File: src/rtl/param_shift_engine_if.sv
// rtl/param_shift_engine_if.sv - control/data bundle between the shift engine and its controlling FSM
interface param_shift_engine_if #(
  parameter int WIDTH = 8,
  parameter int CNT_W = 4
);
  logic [WIDTH-1:0] load_val;
  logic             load_en;
  logic [1:0]       mode;
  logic             ser_in;
  logic             start;
  logic [CNT_W-1:0] shift_cnt;
  logic             step_en;
  logic [WIDTH-1:0] op;
  logic             ser_out;
  logic             busy;
  logic             done;

  modport master (
    output load_val, load_en, mode, ser_in, start, shift_cnt, step_en,
    input  op, ser_out, busy, done
  );

  modport slave (
    input  load_val, load_en, mode, ser_in, start, shift_cnt, step_en,
    output op, ser_out, busy, done
  );
endinterface

File: src/rtl/param_shift_engine.sv
// rtl/param_shift_engine.sv - WIDTH-bit load/rotate/shift register with counted bursts and single steps
// Optional: define PSE_ARITH_SHIFT_EN to make mode 11 an arithmetic (sign-filling) right shift.
module param_shift_engine #(
  parameter int WIDTH = 8,
  parameter int CNT_W = 4
) (
  input logic                 clk,
  input logic                 rst,
  param_shift_engine_if.slave pse_if
);
  localparam logic [0:0] IDLE = 1'b0;
  localparam logic [0:0] RUN  = 1'b1;
  localparam logic [CNT_W-1:0] CNT_ONE = {{(CNT_W-1){1'b0}}, 1'b1};

  logic [0:0]       state_q, state_d;
  logic [WIDTH-1:0] op_q, op_d;
  logic             ser_out_q, ser_out_d;
  logic             done_q, done_d;
  logic [CNT_W-1:0] cnt_q, cnt_d;
  logic [1:0]       mode_q, mode_d;

  logic [1:0]       shift_mode;
  logic             fill;
  logic [WIDTH-1:0] shifted;
  logic             shifted_out;

  // A burst uses the mode latched at start; free steps follow the live mode.
  always_comb begin
    shift_mode = (state_q == RUN) ? mode_q : pse_if.mode;
`ifdef PSE_ARITH_SHIFT_EN
    fill = op_q[WIDTH-1];
`else
    fill = pse_if.ser_in;
`endif
    shifted     = op_q;
    shifted_out = ser_out_q;
    case (shift_mode)
      2'b00: begin
        shifted     = {op_q[WIDTH-2:0], op_q[WIDTH-1]};
        shifted_out = op_q[WIDTH-1];
      end
      2'b01: begin
        shifted     = {op_q[0], op_q[WIDTH-1:1]};
        shifted_out = op_q[0];
      end
      2'b10: begin
        shifted     = {op_q[WIDTH-2:0], pse_if.ser_in};
        shifted_out = op_q[WIDTH-1];
      end
      default: begin
        shifted     = {fill, op_q[WIDTH-1:1]};
        shifted_out = op_q[0];
      end
    endcase
  end

  always_comb begin
    state_d   = state_q;
    op_d      = op_q;
    ser_out_d = ser_out_q;
    done_d    = 1'b0;
    cnt_d     = cnt_q;
    mode_d    = mode_q;
    if (pse_if.load_en) begin
      op_d    = pse_if.load_val;
      state_d = IDLE;
    end else if (state_q == RUN) begin
      op_d      = shifted;
      ser_out_d = shifted_out;
      cnt_d     = cnt_q - CNT_ONE;
      if (cnt_q == CNT_ONE) begin
        state_d = IDLE;
        done_d  = 1'b1;
      end
    end else if (pse_if.start) begin
      // A zero-length burst completes immediately without entering RUN.
      if (pse_if.shift_cnt == '0) begin
        done_d = 1'b1;
      end else begin
        state_d = RUN;
        cnt_d   = pse_if.shift_cnt;
        mode_d  = pse_if.mode;
      end
    end else if (pse_if.step_en) begin
      op_d      = shifted;
      ser_out_d = shifted_out;
    end
  end

  always_ff @(posedge clk or posedge rst) begin
    if (rst) begin
      state_q   <= IDLE;
      op_q      <= '0;
      ser_out_q <= 1'b0;
      done_q    <= 1'b0;
      cnt_q     <= '0;
      mode_q    <= 2'b00;
    end else begin
      state_q   <= state_d;
      op_q      <= op_d;
      ser_out_q <= ser_out_d;
      done_q    <= done_d;
      cnt_q     <= cnt_d;
      mode_q    <= mode_d;
    end
  end

  assign pse_if.op      = op_q;
  assign pse_if.ser_out = ser_out_q;
  assign pse_if.busy    = (state_q == RUN);
  assign pse_if.done    = done_q;
endmodule

File: src/flat_wrapper.sv
// flat-port wrapper written by rule: the top's interface ports become plain ports
module param_shift_engine_flat 
#(
  parameter int WIDTH = 8,
  parameter int CNT_W = 4
)
  (clk, rst, pse_if_load_val, pse_if_load_en, pse_if_mode, pse_if_ser_in, pse_if_start, pse_if_shift_cnt, pse_if_step_en, pse_if_op, pse_if_ser_out, pse_if_busy, pse_if_done);
  param_shift_engine_if #(.WIDTH(WIDTH), .CNT_W(CNT_W)) pse_if_i ();
  input logic clk;
  input logic rst;
  input wire logic [$bits(pse_if_i.load_val)-1:0] pse_if_load_val;
  input wire logic [$bits(pse_if_i.load_en)-1:0] pse_if_load_en;
  input wire logic [$bits(pse_if_i.mode)-1:0] pse_if_mode;
  input wire logic [$bits(pse_if_i.ser_in)-1:0] pse_if_ser_in;
  input wire logic [$bits(pse_if_i.start)-1:0] pse_if_start;
  input wire logic [$bits(pse_if_i.shift_cnt)-1:0] pse_if_shift_cnt;
  input wire logic [$bits(pse_if_i.step_en)-1:0] pse_if_step_en;
  output wire logic [$bits(pse_if_i.op)-1:0] pse_if_op;
  output wire logic [$bits(pse_if_i.ser_out)-1:0] pse_if_ser_out;
  output wire logic [$bits(pse_if_i.busy)-1:0] pse_if_busy;
  output wire logic [$bits(pse_if_i.done)-1:0] pse_if_done;
  assign pse_if_i.load_val = pse_if_load_val;
  assign pse_if_i.load_en = pse_if_load_en;
  assign pse_if_i.mode = pse_if_mode;
  assign pse_if_i.ser_in = pse_if_ser_in;
  assign pse_if_i.start = pse_if_start;
  assign pse_if_i.shift_cnt = pse_if_shift_cnt;
  assign pse_if_i.step_en = pse_if_step_en;
  assign pse_if_op = pse_if_i.op;
  assign pse_if_ser_out = pse_if_i.ser_out;
  assign pse_if_busy = pse_if_i.busy;
  assign pse_if_done = pse_if_i.done;
  param_shift_engine #(.WIDTH(WIDTH), .CNT_W(CNT_W)) u_core (.clk(clk), .rst(rst), .pse_if(pse_if_i));
endmodule
File: config.mk
export PLATFORM = ihp-sg13g2
export DESIGN_NAME = param_shift_engine_flat
export DESIGN_NICKNAME = d
export VERILOG_FILES = /design/src/rtl/param_shift_engine_if.sv /design/src/rtl/param_shift_engine.sv /design/src/flat_wrapper.sv
export SDC_FILE = /design/constraint.sdc
export NUM_CORES = 1
export LEC_CHECK = 0
export ABC_AREA = 1
export BUFFER_PORTS_ARGS = -buffer_cell sg13g2_buf_2
export CAP_MARGIN = 15
export CORE_AREA = 20 20 83 86
export CTS_CLUSTER_DIAMETER = 100
export DETAILED_ROUTE_END_ITERATION = 10
export DIE_AREA = 0 0 103 106
export PLACE_DENSITY = 0.74
export REMOVE_ABC_BUFFERS = 1
export SETUP_SLACK_MARGIN = 0.2
export SLEW_MARGIN = 15
export SYNTH_ARGS = -nofsm -noshare
export SYNTH_HDL_FRONTEND = slang
export SYNTH_SLANG_ARGS = --single-unit
File: constraint.sdc
create_clock -name clk -period 1.3 [get_ports clk]
set_clock_uncertainty 0.15 [all_clocks]
set_input_delay 0.195 -clock clk [delete_from_list [all_inputs] [get_ports clk]]
set_output_delay 0.195 -clock clk [all_outputs]
set_load 0.05 [all_outputs]
[Word level (Yosys, flattened, before mapping)]
Index checks and enable logic that the tools add are counted.
Word-level totals
  memory bits (writable): 0
  memory bits (read-only): 0
  memories: 0
  logic and storage cells: 49
  latch bits: 0
  flip-flop bits (word level): 17
  input bits: 20
Operators by class
  equal/unequal tests: 6
  div/mod/pow operators: 0
  add/sub/neg operators: 1
  mux-type cells: 23
  reductions and logical operators: 10
  multiply operators: 0
  order comparisons: 0
  shift-type cells: 0
  bitwise logic cells: 3
Operators with widths (count)
  8-bit two-way mux: 4
  8-bit one-hot mux with 3 select lines: 1
  1-bit two-way mux: 14
  4-bit two-way mux: 3
  3-bit AND reduction: 2
  4-bit by 1-bit == test with 1-bit output, second input constant: 1
  4-bit zero test: 1
  2-bit by 1-bit != test with 1-bit output, second input constant: 2
  4-bit AND reduction: 1
  2-bit nonzero test: 2
  4-bit by 1-bit subtractor with 4-bit output, second input constant: 1
  3-bit by 2-bit != test with 1-bit output, second input constant: 1
  1-bit NOT: 3
  3-bit nonzero test: 1
  2-bit by 1-bit == test with 1-bit output, second input constant: 1
  2-bit == test, second input constant: 1
  2-bit zero test: 1
  2-bit two-way mux: 1
  2-bit AND reduction: 1
  2-bit OR reduction: 1

[Logic depth before layout (Yosys ltp)]
Gate-level depths: netlist (run 1).
  depth in word-level cells: 7
  gate-level depth with buffers: 10
  mapped depth without buffers: 9

[Worst setup path after synthesis (run 1)]
No wires, ideal clock.
  path kind: register to register
  start point: register u_core.state_q (netlist: u_core.pse_if.busy)
  end point: register u_core.op_q[7] (netlist: u_core.pse_if.op[7])
  period minus slack after synthesis: 1.168 ns
  data required time: 1.030 ns
  stages on the path, launching flop included: 10
  buffers on the path: 2
  library setup time: 0.120 ns
  arrival: 0.898 ns
  path slack: 0.132 ns
  cells stage by stage: dfrbpq_1 buf_8 nand2_1 o21ai_1 buf_2 nor2b_1 nor2_2 nand2_1 nand2_1 nand2_1
On the way
  word-level cells in the longest chain between the ends: 7
  elaborated cells on any way between the ends: 12
RTL lines
  start, declared: line param_shift_engine.sv:15  | logic [0:0] state_q, state_d;
  start signal, assigned: line param_shift_engine.sv:99  | state_q <= state_d;
  2-bit two-way mux: line param_shift_engine.sv:29  | shift_mode = (state_q == RUN) ? mode_q : pse_if.mode;
  2-bit == test, or another cell as far along: line param_shift_engine.sv:37  | case (shift_mode)
  8-bit one-hot mux with 3 select lines: line param_shift_engine.sv:37
  8-bit two-way mux: line param_shift_engine.sv:84  | end else if (pse_if.step_en) begin
  8-bit two-way mux: line param_shift_engine.sv:75  | end else if (pse_if.start) begin
  8-bit two-way mux: line param_shift_engine.sv:67  | end else if (state_q == RUN) begin
  8-bit two-way mux: line param_shift_engine.sv:64  | if (pse_if.load_en) begin
  end signal, assigned: line param_shift_engine.sv:100  | op_q <= op_d;
  end, declared: line param_shift_engine.sv:16  | logic [WIDTH-1:0] op_q, op_d;
Several ways; a longest one is shown, not always the timed one. The select of a mux whose other input is x is not followed.
A chain may end at the register's enable or synchronous reset.

[Worst setup path after layout (run 1)]
  start point: register u_core.state_q (netlist: u_core.pse_if.busy)
  end point: register u_core.op_q[1] (netlist: u_core.pse_if.op[1])
Same word-level chain as after synthesis.

==> results of run 1 <==
==> cell families (layout without fill, tap and decap cells) <==
logic type	Yosys count	in the layout	share of synthesized area [%]
muxes	1	1	0.961
buffers and inverters	23	67	8.93
DFF	17	17	44.1
AOI/OAI and AO/OA	23	23	11.3
and+or+nand+nor	82	82	34.7
==> registers in the layout (all words and copies together), names as in the netlist <==
signal	cells
u_core.mode_q	2
u_core.pse_if.op	8
u_core.pse_if.ser_out	1
u_core.cnt_q	4
u_core.pse_if.busy	1
u_core.pse_if.done	1
==> Yosys cell counts (all sizes together) <==
cell / count
nand2: 44
inv: 19
dfrbpq: 17
nand3: 13
a21oi: 10
nor2: 10
o21ai: 10
nand2b: 9
buf: 4
a22oi: 3
nor2b: 2
nor3: 2
and3: 1
mux2: 1
nand4: 1
==> per-stage QoR <==
stage                     TNS, ps  util [%]  setup slack [ps]
after floorplan              -498         -             -77.0
after global placement          0      57.8               174
after detailed placement        0      57.8               161
after CTS                       0      59.6               204
after global routing            0      60.2               210
final                           0      60.2               275
==> cell usage in the layout, fill, tap and decap left out <==
cell type,count
sg13g2_nand2_1,43
sg13g2_buf_2,38
sg13g2_inv_1,21
sg13g2_dfrbpq_1,16
sg13g2_nand3_1,13
sg13g2_a21oi_1,10
sg13g2_o21ai_1,10
sg13g2_nor2_1,9
sg13g2_nand2b_1,9
sg13g2_buf_1,5
sg13g2_a22oi_1,3
sg13g2_nor2b_1,2
sg13g2_inv_2,1
sg13g2_nor3_1,1
sg13g2_nor3_2,1
sg13g2_nand2_2,1
sg13g2_mux2_1,1
sg13g2_and3_1,1
sg13g2_nand4_1,1
sg13g2_nor2_2,1
sg13g2_buf_4,1
sg13g2_buf_8,1
sg13g2_dfrbpq_2,1
==> where the power goes <==
part           total (uW)  switching, uW  internal [uW]
clock network         207            123           83.4
registers             887           58.6            829
logic                 386            242            144
==> layer usage <==
| metal | part of all wire, % | track usage, % | vias to the layer above |
|---|---|---|---|
| Metal3 | 45 | 8.53 | 12 |
| Metal5 | 0 | 0 | - |
| Metal1 | - | - | 564 |
| Metal2 | 54 | 12.7 | 440 |
| Metal4 | 1.0 | 0 | 0 |
==> what timing repair did <==
| item | 4_1_cts | 5_1_grt |
|---|---|---|
| endpoints found under the setup margin | 1 | 12 |
| setup buffers | 0 | 1 |
| gates resized for setup | 1 | 5 |
==> worst max-delay path: stages, from the launching register on <==
cell and delay [ps]:
sg13g2_dfrbpq_2 210, sg13g2_o21ai_1 130, sg13g2_buf_2 130, sg13g2_buf_1 110
sg13g2_nand2b_1 70, sg13g2_nand3_1 50, sg13g2_nand3_1 70
==> final cells by class <==
type	count	area (sq um)	area share [%]
inverters	19	105	4.63
clock buffers	5	45.4	2.00
multi-input cells	106	898	39.5
flip-flops and latches	17	835	36.7
repair buffers	40	374	16.4
clock inverters	3	16.3	0.718
==> worst paths after layout <==
kind | endpoint | startpoint | cells past startpoint | slack (ps)
max reg2reg | u_core.pse_if.op[1] | u_core.pse_if.busy | 6 | 270
min | u_core.pse_if.op[4] | pse_if_load_val[4] | 3 | 50
max | u_core.pse_if.op[1] | u_core.pse_if.busy | 6 | 270
min in group asynchronous | u_core.pse_if.op[7] | rst | 2 | 180
min reg2reg | u_core.mode_q[0] | u_core.mode_q[0] | 2 | 150
max in group asynchronous | u_core.mode_q[1] | rst | 3 | 620
==> impl_summary.md, run 1 <==
Timing
The actual transition at the worst max-transition pin is roughly 220 ps. Measured against its own limit, the worst slew margin works out to between 90% and 100%. Derived from the worst setup path, the maximum achievable clock frequency is roughly 980 MHz.

The hold violation count in the final report is 0. The post-layout minimum cycle time is 1030 ps. The max-fanout violation count came to 0.

The post-route fraction of the period consumed by the critical path is 78.9%. The number of pins with negative max-slew slack in the final report is 0. Setup repair after global routing left no endpoint under its margin. Final hold analysis gives a worst-case slack of ~47 ps. The count of endpoints failing setup in the final report is 0.

GRT
The initial antenna violation count is 0. The total routing usage reported by global routing is about 5.2%. The number of global-route vias before repair came to around 1000. The maximum number of pins on one net before global-route repair is 9. The first global-routing pass estimated ~6000 um of wire. The sum of overflow across all layers after global routing is 0.

Worst hold path
The worst hold path class is in -> reg.

Final layout
The repair_antennas step left the layout with diodes totalling 0. The post-route netlist has 23.7% of its cells at a drive strength greater than 1. The finished layout holds 190 standard cells, fillers aside. Relative to the synthesized area, the layout overhead comes to 20.4%.

The number of filler cells placed in the layout is 220. The layout net count is between 200 and 250. Summing all non-filler instances in the final layout gives an area of about 2300 sq um.

Worst setup path
STA classifies the critical path endpoint as a register. In this run the worst path has a maximum fanout of 6. The type of the setup path with the least slack is reg -> reg. The required time of the critical path is 1220 ps.

STA puts the critical path data arrival time at 950 ps. The kind of start point of the critical path is a register.

Flow run
Max-cap violations in this run came to 0.

Yosys
After synthesis the netlist holds a flip-flop and latch count of 17. Synthesis produced a netlist whose cell count is approximately 150. The average footprint of a synthesized cell is approximately 13 sq um.

By area the synthesized netlist is led by sg13g2_dfrbpq_1 (44%), sg13g2_nand2_1 (17%), sg13g2_nand3_1 (6.2%). Summing every instance area after synthesis gives 1890 sq um. In this run the biggest area consumer among cell types represents about 44% of the synthesized area.

For this run, the number of Yosys warnings is 1. The share of synthesized area occupied by flip-flops and latches is 44.1%. Of all cell types, the one taking the most synthesized area is sg13g2_dfrbpq_1. The number of library cell types mapped by synthesis is 19.

Detailed routing
Across all layers, the routed design uses just over 1000 vias. After detailed routing, the number of remaining DRC violations is 0. The total wire length is approximately 3800 um. The per-cell via count in the routed design is about 5.3. The detail route stage leaves a number of antenna-violating nets equal to 0. For this run, the detailed router's first-pass iteration total came to 4. The count of routing violations after the opening detailed-route iteration is 61.

The Metal4 layer wire length in the routed design is between 30 and 40 um. The routed length per placed instance is around 20 um. The Metal2 wire length is between 2000 and 2500 um. The Metal3 wire length is around 1700 um.

Die
The die covers about 11000 sq um. The tap cell instance count is 0. 31 I/O pins were placed.

The initial standard-cell utilization of the core is about 50%. The area of the core region is approximately 3800 sq um. The die is 106 um tall. The number of cell rows is 16. Measured along the x axis, the die boundary spans approximately 100 um.

Clock tree
The clock tree buffer depth is 2. For this design, the sink count on the clock tree is 17. The quantity of hold-fixing buffers added after cts is 0.

The cell sitting at the root of the clock tree is a sg13g2_buf_2. The insertion delay of the later-clocked pin in the worst-skew pair is 190 ps. TritonCTS built the clock tree.

The total number of H-tree levels is 2. The clock slew seen by the registers of the worst setup and hold paths is approximately 60 ps. The number of CTS-inserted buffers is 5.

Power
For this design the static power due to leakage is 0.104 uW. The total power draw is approximately 1500 uW. The peak supply drop is between 5 and 6 mV. In this run the power density over the cells is 651 nW/um^2.

Outcome
The run finished with clean final reports.

Placement
The final estimated routing congestion in global placement is approximately 0.52. The placed wire-length estimate is around 3100 um. The number of cells after detailed placement is about 180. The number of buffers inserted by port buffering is 30. Once placement finished, the instance area stood at about 2200 sq um.
Note: power is estimated with default switching activity, not from simulation.
==> run 2: changes to the inputs <==
Clock period 1.3 ns to 1 ns, I/O delays scaled along.
==> impl_summary.md, run 2 (synthesis results as in run 1) <==
Clock tree
The cell at the root of the clock tree is sg13g2_buf_2. The insertion delay of the later-clocked pin in the worst-skew pair is 200 ps (about the same). The total number of H-tree levels was 2 (unchanged). The number of CTS-inserted buffers was 5 (unchanged). The clock slew seen by the registers of the worst setup and hold paths is 60 ps (about the same). TritonCTS built the clock tree. The clock net sink count is 17 (unchanged). The clock tree buffer depth is 2 (unchanged).

Timing
The worst hold slack is 13.8 ps (-33.1 ps). The worst path uses 105% of the clock period. The number of pins with negative max-slew slack in the final report is 0 (unchanged). The actual transition at the worst max-transition pin came to 174 ps (-42.9 ps). Setup repair after global routing could not meet its margin everywhere.

The post-layout minimum cycle time is 1050 ps. Static timing analysis puts the maximum clock frequency at about 950 MHz. The remaining max-slew budget at the tightest pin was 93.1% (+1.7 points).

The hold violation count in the final report is 0 (unchanged). The max-fanout violation count is 0 (unchanged). The count of endpoints failing setup in the final report is 7 (+7). The final worst slack is -54.6 ps (-330 ps).

Final layout
The area taken by multi-input logic gates is 940 sq um (+4.6%). The area used by sequential logic in the layout is 851 sq um (+2.0%). Relative to the synthesized area, the layout overhead comes to 48.4%. The flip-flop count of the largest register after layout came to 8 (unchanged). The fraction of final layout cells sized beyond drive strength 1 is 32.4% (+8.7 points). The layout net count is 238 (+14%). The number of filler cells placed in the layout is 184 (-16%). The final design instance area without fill was 2800 sq um (+23%).

The diode insertion count for antenna repair came to 0 (unchanged). The library cells used most frequently in the layout, excluding fill and tap cells, are sg13g2_nand2_1 (40), sg13g2_buf_2 (28), sg13g2_buf_1 (26). The library cell used most frequently in the layout, excluding fill and tap cells, is sg13g2_nand2_1.

Worst hold path
The worst hold path class is in -> reg.

Power
The power per standard cell area is 784 nW/um^2 (+20%). The leakage power of the design is 0.0833 uW (-20%). The peak supply drop is 8.31 mV (+51%). The total power draw is 2200 uW (+49%).

Worst setup path
STA classifies the critical path endpoint as a primary output. The most numerous cell type found on the critical path is sg13g2_buf_8. The internal reg-to-reg setup slack came to -50 ps (-330 ps). Traced cell by cell, the critical path runs through buf_1 -> buf_8 -> buf_8 -> buf_8. The biggest fanout along the worst timing path came to 5 (-1). The delay of the slowest critical-path stage is 220 ps (about the same). The kind of start point of the critical path is a register. The required time of the critical path is 700 ps (-520 ps). The worst setup path is of the reg -> out kind.

The arrival time at the worst endpoint is 750 ps (-200 ps). The worst-path cell with the longest stage delay is sg13g2_dfrbpq_2.

Placement
The placed wire-length estimate is 3250 um (+5.2%). The final estimated routing congestion in global placement is 0.517 (+0.19%). The cell area reported after detailed placement is 2300 sq um (+5.7%). The number of buffers inserted by port buffering is 30 (unchanged).

Die
The tap cell instance count is 0 (unchanged). The vertical extent of the die was 106 um (unchanged). The die width came to 103 um (unchanged). The number of cell rows came to 16 (unchanged). The initial standard-cell utilization of the core is 50.0% (unchanged). The area of the core region came to 3770 sq um (unchanged). The I/O pin count is 31 (unchanged). The die area is 10900 sq um (unchanged).

Detailed routing
The total wire length is 4850 um (+27%). The first-pass detailed-route iteration total is 4 (unchanged). The count of routing violations after the opening detailed-route iteration is 91 (+49%).

The Metal3 wire length is 1940 um (+13%). The count of antenna-violating nets left after detailed routing is 0 (unchanged). The Metal4 layer wire length in the routed design came to 224 um (+470%).

The total via count in the routed design was 1233 (+21%). The per-cell via count in the routed design is 5.63 (+5.3%). The Metal2 wire length is 2680 um (+31%). The DRC violations left is 0 (unchanged). The routed length per placed instance is 22.1 um (+11%).

GRT
The Metal4 layer usage reported by global route is 0.184% (+0.18 points). The initial antenna violation count was 0 (unchanged). The Metal3 usage in global routing is 9.02% (+0.49 points). The first-pass GRT wire length was 7230 um (+20%).

The most crowded layer after global routing is Metal2. The number of global-route vias before repair was 1195 (+18%). The total routing usage reported by global routing is 6.12% (+0.95 points).

The sum of overflow across all layers after global routing is 0 (unchanged). The Metal2 track demand over resource is 16.4% (+3.7 points). The maximum number of pins on one net before global-route repair is 9 (unchanged).

Flow run
The max-capacitance violation count was 0 (unchanged).

Outcome
The final reports fail on negative setup slack. The run finished, with violations left.
## run 2: power by group
part	internal [uW]	switching, uW
combinational	361	381
clock	109	169
sequential	1090	88.0
## run 2: cell type report
cell class | count | area share (%)
timing repair buffer | 69 | 29.8
inverter | 19 | 4.14
clock inverter | 3 | 0.583
clock buffer | 5 | 1.62
multi-input combinational | 106 | 33.5
sequential | 17 | 30.4
## run 2: worst paths after layout
| check | endpoint | startpoint | cells past startpoint |
|---|---|---|---|
| setup reg to reg | u_core.pse_if.done | u_core.pse_if.busy | 5 |
| hold / removal | u_core.pse_if.op[1] | pse_if_load_val[1] | 3 |
| min in group asynchronous | u_core.cnt_q[2] | rst | 2 |
| setup / recovery | pse_if_busy | u_core.pse_if.busy | 4 |
| max in group asynchronous | u_core.mode_q[1] | rst | 3 |
| hold reg to reg | u_core.mode_q[0] | u_core.mode_q[0] | 2 |
## run 2: through the flow
step                TNS [ps]  utilization, %  std cells  setup slack, ps
floorplan              -3610               -        142             -377
global placement       -41.7            61.1        195            -18.9
detailed placement      -146            61.1        195            -44.0
CTS                        0            70.0        211             7.08
global route            -940            74.3        219             -109
finish                  -146            74.3        219            -54.6
## run 2: per-layer routing
metal   part of all wire, %  up-vias
Metal3                   40       43
Metal5                    0        -
Metal2                   55      566
Metal4                  4.6        0
Metal1                    -      624
## run 2: worst max-delay path, delay by kind of cell (launching register included)
family                 cells  cell delay (ps)
flip-flops                 1              220
buffers and inverters      4              340
## run 2: repair_timing
action / CTS / global route
pin swaps: 6 / 3
endpoints found under the setup margin: 28 / 28
hold buffers: 0 / 1
setup buffers: 8 / 7
gates resized for setup: 39 / 14
gates cloned: 0 / 0
hold endpoints to repair: 0 / 1
==> run 3: changes to the inputs <==
Settings changed: CTS_CLUSTER_DIAMETER 100 to not set, GPL_TIMING_DRIVEN set to 0.
==> impl_summary.md, run 3 (synthesis results as in run 1) <==
Clock tree
TritonCTS built the clock tree. The clock slew seen by the registers of the worst setup and hold paths is 60 ps (about the same). The number of CTS-inserted buffers came to 5 (unchanged). The insertion delay of the later-clocked pin in the worst-skew pair is 190 ps (about the same). The total number of H-tree levels was 2 (unchanged).

Clock tree synthesis selected as its root buffer the cell sg13g2_buf_2. The clock net sink count is 17 (unchanged). The clock tree buffer depth is 2 (unchanged).

Die
The die area is 10900 sq um (unchanged). The number of cell rows is 16 (unchanged). The tap cell instance count is 0 (unchanged). The initial standard-cell utilization of the core is 50.0% (unchanged). The die width is 103 um (unchanged). The I/O pin count was 31 (unchanged). The vertical extent of the die is 106 um (unchanged). The area of the core region is 3770 sq um (unchanged).

Detailed routing
The count of antenna-violating nets left after detailed routing came to 0 (unchanged). The per-cell via count in the routed design was 5.46 (-3.0%). The Metal4 layer wire length in the routed design is 170 um (-24%). The total via count in the routed design was 1185 (-3.9%). The routed length per placed instance was 21.1 um (-4.7%). After detailed routing, no signal wire sits above Metal4. The Metal3 wire length came to 1950 um (+0.62%).

The count of routing violations after the opening detailed-route iteration is 81 (-11%). The DRC violations left is 0 (unchanged). The total wire length is 4580 um (-5.6%). The first-pass detailed-route iteration total is 4 (unchanged).

The Metal2 wire length came to 2450 um (-8.5%).

Final layout
The number of filler cells placed in the layout is 179 (-2.7%). The area used by sequential logic in the layout is 853 sq um (+0.21%). The flip-flop count of the largest register after layout was 8 (unchanged). The fraction of final layout cells sized beyond drive strength 1 is 39.2% (+6.8 points).

The number of standard cells in the layout, taps in and fillers out is 217 (-0.91%). The diode insertion count for antenna repair came to 0 (unchanged). Leaving out fill and tap cells, the most frequent cell in the layout is sg13g2_nand2_1. The layout net count is 236 (-0.84%). Compared with the post-synthesis result, the final layout area differs by 50.0%. The area taken by multi-input logic gates is 971 sq um (+3.3%).

Leaving out fill and tap cells, the most frequent cells in the layout are sg13g2_nand2_1 (37), sg13g2_buf_2 (35), sg13g2_inv_1 (20).

Timing
The post-route fraction of the period consumed by the critical path was 106% (+0.36 points). The number of pins with negative max-slew slack in the final report was 0 (unchanged). The max-fanout violation count was 0 (unchanged). The count of endpoints failing setup in the final report is 11 (+4).

The final worst slack is -58.3 ps (-3.64 ps). The post-layout minimum cycle time is 1060 ps (+3.64 ps). The hold violation count in the final report is 0 (unchanged). The actual transition at the worst max-transition pin is 195 ps (+21.5 ps). The worst hold slack is 9.06 ps (-4.78 ps).

The remaining max-slew budget at the tightest pin is 92.2% (-0.86 points). Setup repair after global routing could not meet its margin everywhere. The maximum clock rate is 945 MHz (-0.34%).

Worst setup path
The worst reg-to-reg path cell count came to 8 (+3). By startpoint and endpoint, the worst setup path is classified as reg -> reg. The biggest fanout along the worst timing path came to 6 (+1). In this run the critical register-to-register path is launched from u_core.pse_if.busy. The internal reg-to-reg setup slack is -60 ps (about the same). The kind of start point of the critical path is a register.

In this run the critical register-to-register path is captured at u_core.pse_if.op[6]. The arrival time at the worst endpoint is 990 ps (+240 ps). The kind of end point of the critical path is a register. The required time of the critical path is 930 ps (+230 ps).

Worst hold path
The launch point of the worst hold path is pse_if_load_val[1]. The worst hold path class is in -> reg. The instance count along the most critical hold path is 3 (unchanged).

The worst hold endpoint is u_core.pse_if.op[1].

Placement
The placed wire-length estimate is 3130 um (-3.6%). The pre-CTS worst setup slack is -419 ps (-375 ps). The final estimated routing congestion in global placement is 0.513 (-0.76%).

The number of buffers inserted by port buffering is 30 (unchanged). The number of cells after detailed placement was 181 (-7.2%).

GRT
The sum of overflow across all layers after global routing is 0 (unchanged). The maximum number of pins on one net before global-route repair is 9 (unchanged). The first-pass GRT wire length is 6900 um (-4.5%). The initial antenna violation count is 0 (unchanged). The total routing usage reported by global routing came to 5.83% (-0.29 points). The number of global-route vias before repair is 1126 (-5.8%).

Flow run
The max-capacitance violation count is 0 (unchanged).

Outcome
The checks that failed: negative setup slack. The run finished, with violations left.

Power
The net switching power figure is 632 uW (-0.89%). The leakage power of the design is 0.0818 uW (-1.8%). The total power draw came to 2220 uW (+0.98%). The power per standard cell area was 784 nW/um^2 (-0.12%). The fraction of power consumed by combinational cells was 35.0% (+1.3 points). The share of power burned in the clock network is 12.2% (-0.4 points).

The relative contribution of sequential cells to total power is 52.8% (-0.9 points). The switching part of the total power came to 28.4% (-0.54 points). The cell internal power dissipation is 1590 uW (+1.7%). The peak supply drop is 9.92 mV (+19%).
run 3: timing repair:
item | 4_1_cts | 5_1_grt
pin swaps | 16 | 7
endpoints found under the hold margin | 1 | 0
hold buffers | 1 | 0
resized for setup | 55 | 22
setup endpoints to repair | 36 | 28
setup buffers | 21 | 6
run 3: layout make-up:
class | count | area share [%]
Sequential cell | 17 | 30.1
Clock buffer | 5 | 1.60
Clock inverter | 3 | 0.576
Inverter | 19 | 4.03
Timing Repair Buffer | 67 | 29.4
Multi-Input combinational cell | 106 | 34.3
run 3: per-layer routing:
| layer | global-route usage [%] | vias to the layer above |
|---|---|---|
| Metal4 | 0 | 0 |
| Metal5 | 0 | - |
| Metal3 | 8.69 | 35 |
| Metal2 | 15.7 | 533 |
| Metal1 | - | 617 |
run 3: through the flow:
step | area, sq um | utilization (%) | setup TNS, ps
finish | 2830 | 75.1 | -416
global route | 2830 | 75.1 | -1170
floorplan | 1830 | - | -3610
detailed placement | 2160 | 57.3 | -6400
CTS | 2690 | 71.3 | -306
global placement | 2100 | 55.6 | -4320
run 3: critical path: stages, from the launching register on:
cell             delay [ps]
sg13g2_dfrbpq_2         200
sg13g2_buf_8             80
sg13g2_o21ai_1          110
sg13g2_buf_2            140
sg13g2_buf_8             90
sg13g2_nand2_1           60
sg13g2_nand3_1           40
sg13g2_nand2_1           50
sg13g2_nand2_1           30
run 3: worst max-delay path by stage:
stage	startpoint	endpoint	slack (ps)	cells past startpoint
after detailed placement	u_core.pse_if.busy	u_core.pse_if.op[5]	-420	9
final	u_core.pse_if.busy	u_core.pse_if.op[6]	-60	8
after CTS	u_core.pse_if.busy	u_core.pse_if.op[4]	-50	7
after global placement	u_core.pse_if.busy	u_core.pse_if.op[5]	-500	6
after floorplan	u_core.pse_if.busy	u_core.pse_if.op[5]	-380	6
after global routing	u_core.pse_if.busy	u_core.pse_if.op[4]	-110	7
run 3: power groups by stage:
stage          sequential [uW]  combinational (uW)  clock (uW)
2_1_floorplan             1270                 220           0
3_3_place_gp              1160                 458           0
3_5_place_dp              1160                 489           0
4_1_cts                   1170                 705         277
5_1_grt                   1180                 834         307
6_report                  1170                 777         271
